<file path="src/rtl/refill_beat_router.sv">
// Steers a merged stream of refill beats into two per-destination FIFOs selected by id,
// and raises a sticky flag when a destination receives an out-of-sequence beat offset.
module refill_beat_router #(
    parameter int DEPTH    = 2,
    parameter int DATA_W   = 64,
    parameter int OFFSET_W = 3
) (
    input  logic                         clock,
    input  logic                         reset,

    output logic                         io_in_ready,
    input  logic                         io_in_valid,
    input  logic                         io_in_bits_id,
    input  logic [OFFSET_W-1:0]          io_in_bits_offset,
    input  logic [DATA_W-1:0]            io_in_bits_data,

    input  logic                         io_out_0_ready,
    output logic                         io_out_0_valid,
    output logic [OFFSET_W-1:0]          io_out_0_bits_offset,
    output logic [DATA_W-1:0]            io_out_0_bits_data,
    output logic                         io_out_0_bits_last,

    input  logic                         io_out_1_ready,
    output logic                         io_out_1_valid,
    output logic [OFFSET_W-1:0]          io_out_1_bits_offset,
    output logic [DATA_W-1:0]            io_out_1_bits_data,
    output logic                         io_out_1_bits_last,

    output logic [$clog2(DEPTH+1)-1:0]   io_count_0,
    output logic [$clog2(DEPTH+1)-1:0]   io_count_1,
    output logic                         io_order_err
);

    localparam int CNT_W = $clog2(DEPTH + 1);
    localparam int PTR_W = (DEPTH > 1) ? $clog2(DEPTH) : 1;
    localparam logic [PTR_W-1:0] PTR_LAST = PTR_W'(DEPTH - 1);
    localparam logic [CNT_W-1:0] CNT_FULL = CNT_W'(DEPTH);

    logic [OFFSET_W-1:0] off_mem  [2][DEPTH];
    logic [DATA_W-1:0]   data_mem [2][DEPTH];
    logic [PTR_W-1:0]    wr_ptr   [2];
    logic [PTR_W-1:0]    rd_ptr   [2];
    logic [CNT_W-1:0]    count    [2];
    logic [OFFSET_W-1:0] exp_off  [2];
    logic [1:0]          full;
    logic [1:0]          valid;
    logic [1:0]          enq;
    logic [1:0]          deq;
    logic                accept;

    function automatic logic [PTR_W-1:0] next_ptr(input logic [PTR_W-1:0] p);
        return (p == PTR_LAST) ? '0 : p + PTR_W'(1);
    endfunction

    // Handshake: a transfer happens on a port exactly in the cycle where valid and ready
    // are both high; ready never looks at valid, and a full FIFO is never ready even while
    // it is being drained in the same cycle.
    always_comb begin
        for (int n = 0; n < 2; n++) begin
            full[n]  = (count[n] == CNT_FULL);
            valid[n] = (count[n] != '0);
        end
        io_in_ready = ~full[io_in_bits_id];
        accept      = io_in_valid & io_in_ready;
        enq         = {accept & io_in_bits_id, accept & ~io_in_bits_id};
        deq         = {io_out_1_ready & valid[1], io_out_0_ready & valid[0]};
    end

    // Payload storage carries no reset; only pointers and counts define what is visible.
    always_ff @(posedge clock) begin
        for (int n = 0; n < 2; n++) begin
            if (!reset && enq[n]) begin
                off_mem[n][wr_ptr[n]]  <= io_in_bits_offset;
                data_mem[n][wr_ptr[n]] <= io_in_bits_data;
            end
        end
    end

    always_ff @(posedge clock) begin
        if (reset) begin
            for (int n = 0; n < 2; n++) begin
                wr_ptr[n]  <= '0;
                rd_ptr[n]  <= '0;
                count[n]   <= '0;
                exp_off[n] <= '0;
            end
            io_order_err <= 1'b0;
        end else begin
            for (int n = 0; n < 2; n++) begin
                if (enq[n]) begin
                    wr_ptr[n] <= next_ptr(wr_ptr[n]);
                    // Resync on the received offset so one slip is reported once, not forever.
                    if (io_in_bits_offset != exp_off[n])
                        io_order_err <= 1'b1;
                    exp_off[n] <= io_in_bits_offset + OFFSET_W'(1);
                end
                if (deq[n])
                    rd_ptr[n] <= next_ptr(rd_ptr[n]);
                case ({enq[n], deq[n]})
                    2'b10:   count[n] <= count[n] + CNT_W'(1);
                    2'b01:   count[n] <= count[n] - CNT_W'(1);
                    default: count[n] <= count[n];
                endcase
            end
        end
    end

    assign io_out_0_valid       = valid[0];
    assign io_out_0_bits_offset = off_mem[0][rd_ptr[0]];
    assign io_out_0_bits_data   = data_mem[0][rd_ptr[0]];
    assign io_out_0_bits_last   = (off_mem[0][rd_ptr[0]] == '1);

    assign io_out_1_valid       = valid[1];
    assign io_out_1_bits_offset = off_mem[1][rd_ptr[1]];
    assign io_out_1_bits_data   = data_mem[1][rd_ptr[1]];
    assign io_out_1_bits_last   = (off_mem[1][rd_ptr[1]] == '1);

    assign io_count_0 = count[0];
    assign io_count_1 = count[1];

endmodule

</file>
<file path="config.mk">
export PLATFORM = asap7
export DESIGN_NAME = refill_beat_router
export DESIGN_NICKNAME = d
export VERILOG_FILES = /design/src/rtl/refill_beat_router.sv
export SDC_FILE = /design/constraint.sdc
export NUM_CORES = 1
export LEC_CHECK = 0
export BUFFER_PORTS_ARGS = -buffer_cell BUFx3_ASAP7_75t_R
export CAP_MARGIN = 15
export CORE_UTILIZATION = 52
export CORNER = WC
export DETAILED_ROUTE_END_ITERATION = 10
export GPL_TIMING_DRIVEN = 0
export PLACE_DENSITY = 0.79
export SLEW_MARGIN = 10
export SYNTH_ARGS = -nofsm -noshare
export SYNTH_HDL_FRONTEND = slang
export SYNTH_SLANG_ARGS = --single-unit
</file>
<file path="constraint.sdc">
# times in ps, capacitances in fF
create_clock -name clock -period 329 [get_ports clock]
set_input_delay 16.45 -clock clock [delete_from_list [all_inputs] [get_ports clock]]
set_output_delay 16.45 -clock clock [all_outputs]
set_load 1 [all_outputs]
</file>
Word-level counts from Yosys, hierarchy flattened
Memory sizes are Yosys's and may differ from the RTL's.
Cells that the tools add are included.
Word-level totals
  register bits after elaboration: 1
  memories kept: 6
  RAM bits: 282
Memories
  data_mem: depth 2, bits a word 128, read ports 2, clocked after memory_dff 0, write ports 1, RTL line 40  | logic [DATA_W-1:0] data_mem [2][DEPTH];
  off_mem: depth 2, bits a word 6, read ports 2, clocked after memory_dff 0, write ports 1, RTL line 39  | logic [OFFSET_W-1:0] off_mem [2][DEPTH];
  exp_off: depth 2, bits a word 3, read ports 2, clocked after memory_dff 0, write ports 2, RTL line 44  | logic [OFFSET_W-1:0] exp_off [2];
  count: depth 2, bits a word 2, read ports 2, clocked after memory_dff 0, write ports 2, RTL line 43  | logic [CNT_W-1:0] count [2];
  rd_ptr: depth 2, bits a word 1, read ports 2, clocked after memory_dff 0, write ports 2, RTL line 42  | logic [PTR_W-1:0] rd_ptr [2];
  wr_ptr: depth 2, bits a word 1, read ports 2, clocked after memory_dff 0, write ports 2, RTL line 41  | logic [PTR_W-1:0] wr_ptr [2];
Cells by class
  add/subtract/negate cells: 9
  equal/unequal tests: 10
  bitwise gates (word level): 23
  order comparisons: 7
  reductions and logical operators: 11
  multiplexer cells: 86
Operators by type and width (number)
  $mux W128: 4
  $mux W64: 8
  $demux W64 S1: 2
  $reduce_or A128 Y1: 1
  $mux W1: 50
  $mux W3: 10
  $mux W6: 4
  $mux W2: 6
  $or A1 B1 Y1: 12
  $eq A2 B2 Y1 const B: 4
  $ge A2 B2 Y1 const B: 4
  $not A1 Y2: 4
  $demux W3 S1: 2
  $eq A3 B3 Y1 const B: 2
  $ne A3 B3 Y1: 2
  $reduce_or A6 Y1: 1
  $and A1 B1 Y1: 5
  $add A1 B1 Y1 const B: 4
  $add A2 B1 Y2 const B: 2
  $eq A2 B1 Y1 const B: 2
  $logic_and A1 B1 Y1: 4
  $lt A2 B1 Y1 const B: 2
  $reduce_bool A2 Y1: 2
  $reduce_or A2 Y1: 2
  other kinds (5): 7

Logic depth before layout (Yosys ltp)
Gate-level depths: netlist (run 1).
  depth in word-level cells: 13
  gate-level depth with buffers: 8

Worst setup path before layout (run 1)
Ideal clock, no wire load.
  path type: reg-to-reg
  start point: memory count[1][1] in the netlist's numbering
  end point: memory data_mem[0][246] in the netlist's numbering
  path slack: -50.3 ps
  arrival: 350.6 ps
  required time: 300.3 ps
  cell stages (with the launch flop): 7
  buffers on the path: 2
  cells stage by stage: DFFHQNx1 -> INVx3 -> AOI211x1 -> NAND2x1 -> BUFx3 -> BUFx4f -> AO21x1
RTL lines (RTL line)
  from (decl): 43
  to (decl): 40

==> results_dict.tcl, run 1 <==
set metrics [dict create \
    dpl.hpwl_um 3550 \
    m2_length_um 2030 \
    clk_latency_ps 135 \
    clock.fmax_mhz 2290 \
    crit_chain "BUFx6f > BUFx12f > BUFx6f > NAND2x1 > OA21x2 > BUFx3" \
    yosysWarnings 1 \
    rsz0062_at_grt "true" \
    hp-class "primary input to flop" \
    cp-start-kind "flop" \
    syn-instance-count 1589 \
    critical-path-max-stage-delay_ps 80 \
    synth-adder-area-share_pct 0 \
    io_buffers 214 \
    syn_nets 1662 \
    yosys.area.top_type_share_pct 42.9 \
    finalCritPeriodShare_pct 133 \
    area_delta_synth_final_pct 41.7 \
    via_per_inst 7.50 \
    yosys.area.top_type "DFFHQNx1" \
    critPathArrivalTime_ps 420 \
    critPathMostFrequentCell "BUFx6f" \
    clkTransAtPathRegs_ps 22 \
    path_class "flop to primary output" \
    layout_common_cells "BUFx2 (302), DFFHQNx1 (283), INVx1 (276)" \
    cts-buffers-inserted 36 \
    num_vias 17300 \
    std_cell_rows 70 \
    end_kind "primary output" \
    sw_frac_of_total_pct 27.2 \
    wl_per_cell_um 2.55 \
    root_buffer "BUFx4" \
    switching_power_mw 0.795 \
    die_h_um 21.2 \
    synthXorXnorAreaFrac_pct 0.834 \
    p_seq_share_pct 44.4 \
    synth_area_um2 192 \
    dr_wl_m4_um 795 \
    fin_nets 2224 \
    clockBufferDepth 3 \
    ioPinCount 217 \
    synth_comb_area_leader "compound AO/OA/AOI/OAI gates" \
    avgSynthCellArea_um2 0.121 \
    comb_power_share_pct 33.5 \
    fin_ws_ps -107 \
    ant_nets 0 \
    place_congestion 0.582 \
    drcViolationCount 0 \
    start_util_pct 53.1 \
    report.final.slew_viol_count 0 \
    slew_headroom_pct 43.9 \
    synthSimpleGateAreaFrac_pct 21.6 \
    dieWidth_um 21.2 \
    leakagePower_nw 3950 \
    skew_ps 9.57 \
    multi_input_area_um2 89.3 \
    grt_start_max_net_pins 12 \
    yosysSeqAreaShare_pct 42.9 \
    n_antenna_cell 0 \
    hold_violations 0 \
    ys_seq_elements 283 \
    grtUsageTotal_pct 14.9 \
    post-route-util_pct 75.1 \
    final-seq-area_um2 82.5 \
    violations "negative setup slack" \
    ir_worst_vdd_uv 3390 \
    cts-htree-levels 2 \
    grt_pass1_wl_um 8560 \
    status "complete, but fails checks" \
    drt_iter0_markers 283 \
    worst_slew_pin_slew_ps 180 \
    synth_compound_area_share_pct 21.8 \
    drv_cap 0 \
    p_per_area_nw_per_um2 10800 \
    tritoncts "done" \
    grt_overflow 0 \
    cts.sinks 283 \
    critPathRequiredTime_ps 313 \
    firstDrtPassIters 4 \
    finalSetupViolCount 418 \
    core_um2 362 \
    fin_hold_ws_ps 6.38 \
    synth_area_leaders "DFFHQNx1 (43%), OA21x2 (14%), OR4x1 (7.3%), NAND2x1 (6.6%), INVx1 (6.3%)" \
    final_common_cell "BUFx2" \
    grt_pass1_vias 15600 \
    p_total_mw 2.93 \
    wl_um 5890 \
    dieArea_um2 451 \
    synth_cell_types 28 \
    n_fill_cell 1572 \
    fin_crit_ps 436 \
    final_layout_size_suffix_gt1_share_pct 51.2 \
    intPower_mw 2.13 \
    pwr-share-clk_pct 22.1 \
    slowest_stage "DFFHQNx1" \
    wl_m3_um 2890 \
    crit_fanout 7 \
]
## worst paths after layout
| kind | end | slack [ps] | startpoint | cells after the start |
|---|---|---|---|---|
| max | io_out_0_bits_data[24] | -107 | rd_ptr[0][0] | 6 |
| min | off_mem[0][11] | 6 | io_in_bits_offset[2] | 5 |
| max reg2reg | data_mem[0][170] | -63 | count[1][1] | 7 |
| min reg2reg | off_mem[0][3] | 83 | off_mem[0][3] | 1 |
## worst max-delay path: cells and delay by family (launching register included)
| kind | cells | cell delay [ps] |
|---|---|---|
| compound gates | 1 | 35 |
| flops | 1 | 80 |
| buf+inv | 4 | 137 |
| simple gates | 1 | 21 |
## Yosys cell counts
cell,number
DFFHQNx1,283
INVx1,277
OA21x2,271
NAND2x1,144
OR4x1,137
AO21x1,136
BUFx2,131
AND3x1,73
AND4x1,70
BUFx3,12
OA211x2,10
XNOR2x2,9
OR3x1,7
AND2x2,5
AOI21x1,5
BUFx12f,4
BUFx4f,3
BUFx6f,2
AND3x4,1
AO211x2,1
AO22x1,1
AOI211x1,1
INVx2,1
INVx3,1
INVx4,1
NOR2x1,1
NOR3x1,1
XOR2x2,1
## final cells by class
type,count,share of cell area (%)
tap,140,1.50
clock buffer,61,3.10
sequential,283,30.3
inverter,280,4.54
timing repair buffer,534,19.0
buffer,142,8.73
multi-input combinational,874,32.8
## flip-flops by register name (all words and copies together) (netlist names)
signal        cells
data_mem        256
wr_ptr            2
io_order_err      1
rd_ptr            2
exp_off           6
off_mem          12
count             4
## through the flow
step / worst slack [ps] / instance area (µm²) / setup TNS [ps] / cells
finish: -107 / 272 / -25527 / 2314
global route: -121 / 272 / -28786 / 2314
CTS: -101 / 265 / -23518 / 2299
detailed placement: -105 / 218 / -21466 / 1943
global placement: -104 / 218 / -20938 / 1943
floorplan: -41.5 / 195 / -5114 / 1589
## power by group through the flow
| stage | Clock, mW | Sequential (mW) | Combinational (mW) |
|---|---|---|---|
| after floorplan | 0 | 1.30 | 0.602 |
| after global placement | 0 | 1.31 | 0.827 |
| after detailed placement | 0 | 1.31 | 0.833 |
| after CTS | 0.643 | 1.29 | 0.937 |
| after global routing | 0.669 | 1.31 | 1.02 |
| final | 0.647 | 1.30 | 0.980 |
## kinds of logic (layout without fill, tap and decap cells)
logic type | after synthesis | in the layout
flip-flops | 283 | 283
buffers and inverters | 432 | 1017
XOR/XNOR | 10 | 10
AND/OR/NAND/NOR | 439 | 439
AO/OA/AOI/OAI | 425 | 425
## timing repair
action	4_1_cts	5_1_grt
resized for setup	330	119
setup endpoints to repair	420	419
endpoints found under the hold margin	279	0
gates cloned	44	12
setup buffers	44	10
pin swaps	152	71
hold buffers	214	0
## layer usage
layer / GRT usage (%) / vias up / part of all wire, %
M1: - / 6414 / -
M4: 3.56 / 199 / 13
M5: 2.88 / 0 / 2.9
M6: 0 / 0 / 0
M3: 30.5 / 1465 / 49
M7: 0 / - / 0
M2: 35.3 / 9267 / 34
No activity file was read; power rests on OpenSTA's default activity.
==> run 2, diff against run 1 <==
Settings changed: GPL_TIMING_DRIVEN 0 to 1, TNS_END_PERCENT set to 10.
==> run 2 against run 1 <==
Compared with the run above:
- the run still ends with negative setup slack unresolved
- cell area decreased by 11%
- worst setup slack worse by 21 ps
- count of clock-buffer cells in the layout unchanged
- combinational power shrank 10%
- die area stayed put
- via count decreased by 9.8%
- critical endpoint is now io_out_0_bits_data[55]
- largest power group unchanged
==> results_dict.tcl, run 2 (same netlist as run 1, synthesis figures left out) <==
set metrics [dict create \
    status "complete, but fails checks" \
    violations "negative setup slack" \
    reg2reg_slack_ps -19 \
    critPathArrivalTime_ps 440 \
    finalCritPeriodShare_pct 139 \
    cp_num_cells 5 \
    dieWidth_um 21.2 \
    crit_chain "BUFx12f > BUFx3 > NAND2x1 > OA21x2 > BUFx3" \
    dp.cells 1870 \
    ioPinCount 217 \
    clk_latency_ps 137 \
    grt_start_max_net_pins 105 \
    intPower_mw 2.08 \
    fin_setup_tns_ps -17720 \
    final_layout_size_suffix_gt1_share_pct 45.4 \
    cp-start-kind "flop" \
    worstHoldPathCells 5 \
    largest_reg_flops 256 \
    skew_ps 10.7 \
    r2r_cells 4 \
    pwr-share-clk_pct 23.4 \
    slowest_stage "DFFHQNx3" \
    min_from "io_in_valid" \
    sw_frac_of_total_pct 26.5 \
    wl_per_cell_um 2.19 \
    fin_nets 2064 \
    area_delta_synth_final_pct 25.9 \
    p_per_area_nw_per_um2 11700 \
    dpl.hpwl_um 2960 \
    grtUsageTotal_pct 12.3 \
    switching_power_mw 0.750 \
    std_cell_rows 70 \
    hold_violations 0 \
    path_buf_inv 3 \
    timing.rr.end "data_mem[0][100]" \
    critPathMostFrequentCell "BUFx3" \
    path_delay_family "flip-flops" \
    cts-htree-levels 2 \
    fin_ws_ps -128 \
    grt_overflow 0 \
    core_um2 362 \
    p_seq_share_pct 45.6 \
    crit_fanout 15 \
    drt_iter0_markers 304 \
    dr_wl_m4_um 549 \
    io_buffers 216 \
    rr_startpoint "count[0][0]" \
    critical-path-max-stage-delay_ps 123 \
    ir_worst_vdd_uv 3600 \
    wl_um 4720 \
    end_kind "primary output" \
    clock.fmax_mhz 2190 \
    die_h_um 21.2 \
    grt_pass1_wl_um 7420 \
    clkTransAtPathRegs_ps 24 \
    cts-buffers-inserted 35 \
    leakagePower_nw 3080 \
    n_fill_cell 1705 \
    hp-class "primary input to flop" \
    drcViolationCount 0 \
    min_to "count[0][0]" \
    layout_common_cells "DFFHQNx1 (279), INVx1 (275), OA21x2 (271)" \
    m2_length_um 1700 \
    root_buffer "BUFx4" \
    final_common_cell "DFFHQNx1" \
    report.final.slew_viol_count 0 \
    fin_crit_ps 457 \
    path_class "flop to primary output" \
    finalSetupViolCount 379 \
    ant_nets 0 \
    n_antenna_cell 0 \
    start_util_pct 53.1 \
    comb_power_share_pct 31.0 \
    critPathRequiredTime_ps 313 \
    worst_slew_pin_slew_ps 240 \
    wl_m3_um 2300 \
    clockBufferDepth 3 \
    place_congestion 0.555 \
    drv_cap 0 \
    slew_headroom_pct 25.0 \
    dieArea_um2 451 \
    cts.sinks 283 \
    grt_pass1_vias 14600 \
    final_cells 2155 \
    rsz0062_at_grt "true" \
    pre_cts_slack_ps -12.6 \
    tritoncts "done" \
    via_per_inst 7.26 \
    num_vias 15600 \
    firstDrtPassIters 4 \
]
## run 2: cell types whose count changed in the layout (fill, tap and decap cells not counted), moves of 3 or more
cell,change
BUFx5,+3
BUFx2,-62
BUFx10,+7
BUFx6f,-28
DFFHQNx3,+4
DFFHQNx1,-4
NAND2x1,+43
BUFx12f,-82
NAND2x2,-43
## run 2: area by class of cell
type / count / area [µm²] / share of cell area (%)
multi-input cells: 874 / 86.8 / 35.8
repair buffers: 517 / 47.4 / 19.6
well taps: 140 / 4.08 / 1.69
flip-flops and latches: 283 / 82.6 / 34.1
clock buffers: 61 / 8.78 / 3.63
inverters: 280 / 12.4 / 5.14
## run 2: worst register-to-register path, stage delays in order (launching register included)
cell and delay [ps]:
DFFHQNx1 104, AO211x2 55, OR3x1 60, BUFx10 50
AO21x1 67
## run 2: power by group through the flow
stage,clock network [mW],logic [mW],registers (mW)
2_1_floorplan,0,0.596,1.30
3_3_place_gp,0,0.809,1.31
3_5_place_dp,0,0.816,1.31
4_1_cts,0.662,0.874,1.29
5_1_grt,0.689,0.922,1.30
6_report,0.662,0.879,1.29
## run 2: per-stage QoR
step / util [%] / total power, mW / instance area [µm²] / hold WS [ps]
after floorplan: - / 1.89 / 192 / 44.4
after global placement: 58.6 / 2.12 / 212 / 76.3
after detailed placement: 58.6 / 2.13 / 212 / 76.4
after CTS: 66.6 / 2.83 / 241 / 0.993
after global routing: 66.8 / 2.91 / 242 / 0.274
final: 66.8 / 2.83 / 242 / 4.04
## run 2: worst max path at each step
stage,to,slack (ps),start
6_report,io_out_0_bits_data[55],-128,rd_ptr[0][0]
5_1_grt,io_out_0_bits_data[50],-144,rd_ptr[0][0]
4_1_cts,io_out_0_bits_data[55],-125,rd_ptr[0][0]
3_5_place_dp,data_mem[0][199],-13,count[1][1]
3_3_place_gp,data_mem[0][29],-8,count[0][0]
2_1_floorplan,data_mem[0][246],-42,count[1][1]
## run 2: layer usage
metal  global-route usage (%)  vias to the layer above  part of all wire (%)
M1                          -                     6095                     -
M2                       28.6                     8234                    36
M3                       25.4                     1132                    49
M4                       3.01                      177                    12
M5                       2.78                        2                   3.5
M6                          0                        0                     0
M7                          0                        -                     0
## run 2: timing repair
action                                  in CTS  in global routing
endpoints found under the setup margin     368                417
setup buffers                                4                  0
cloned                                       5                  0
pin swaps                                   43                 28
hold buffers                               214                  1
hold endpoints to repair                   282                  3
resized for setup                           70                 17
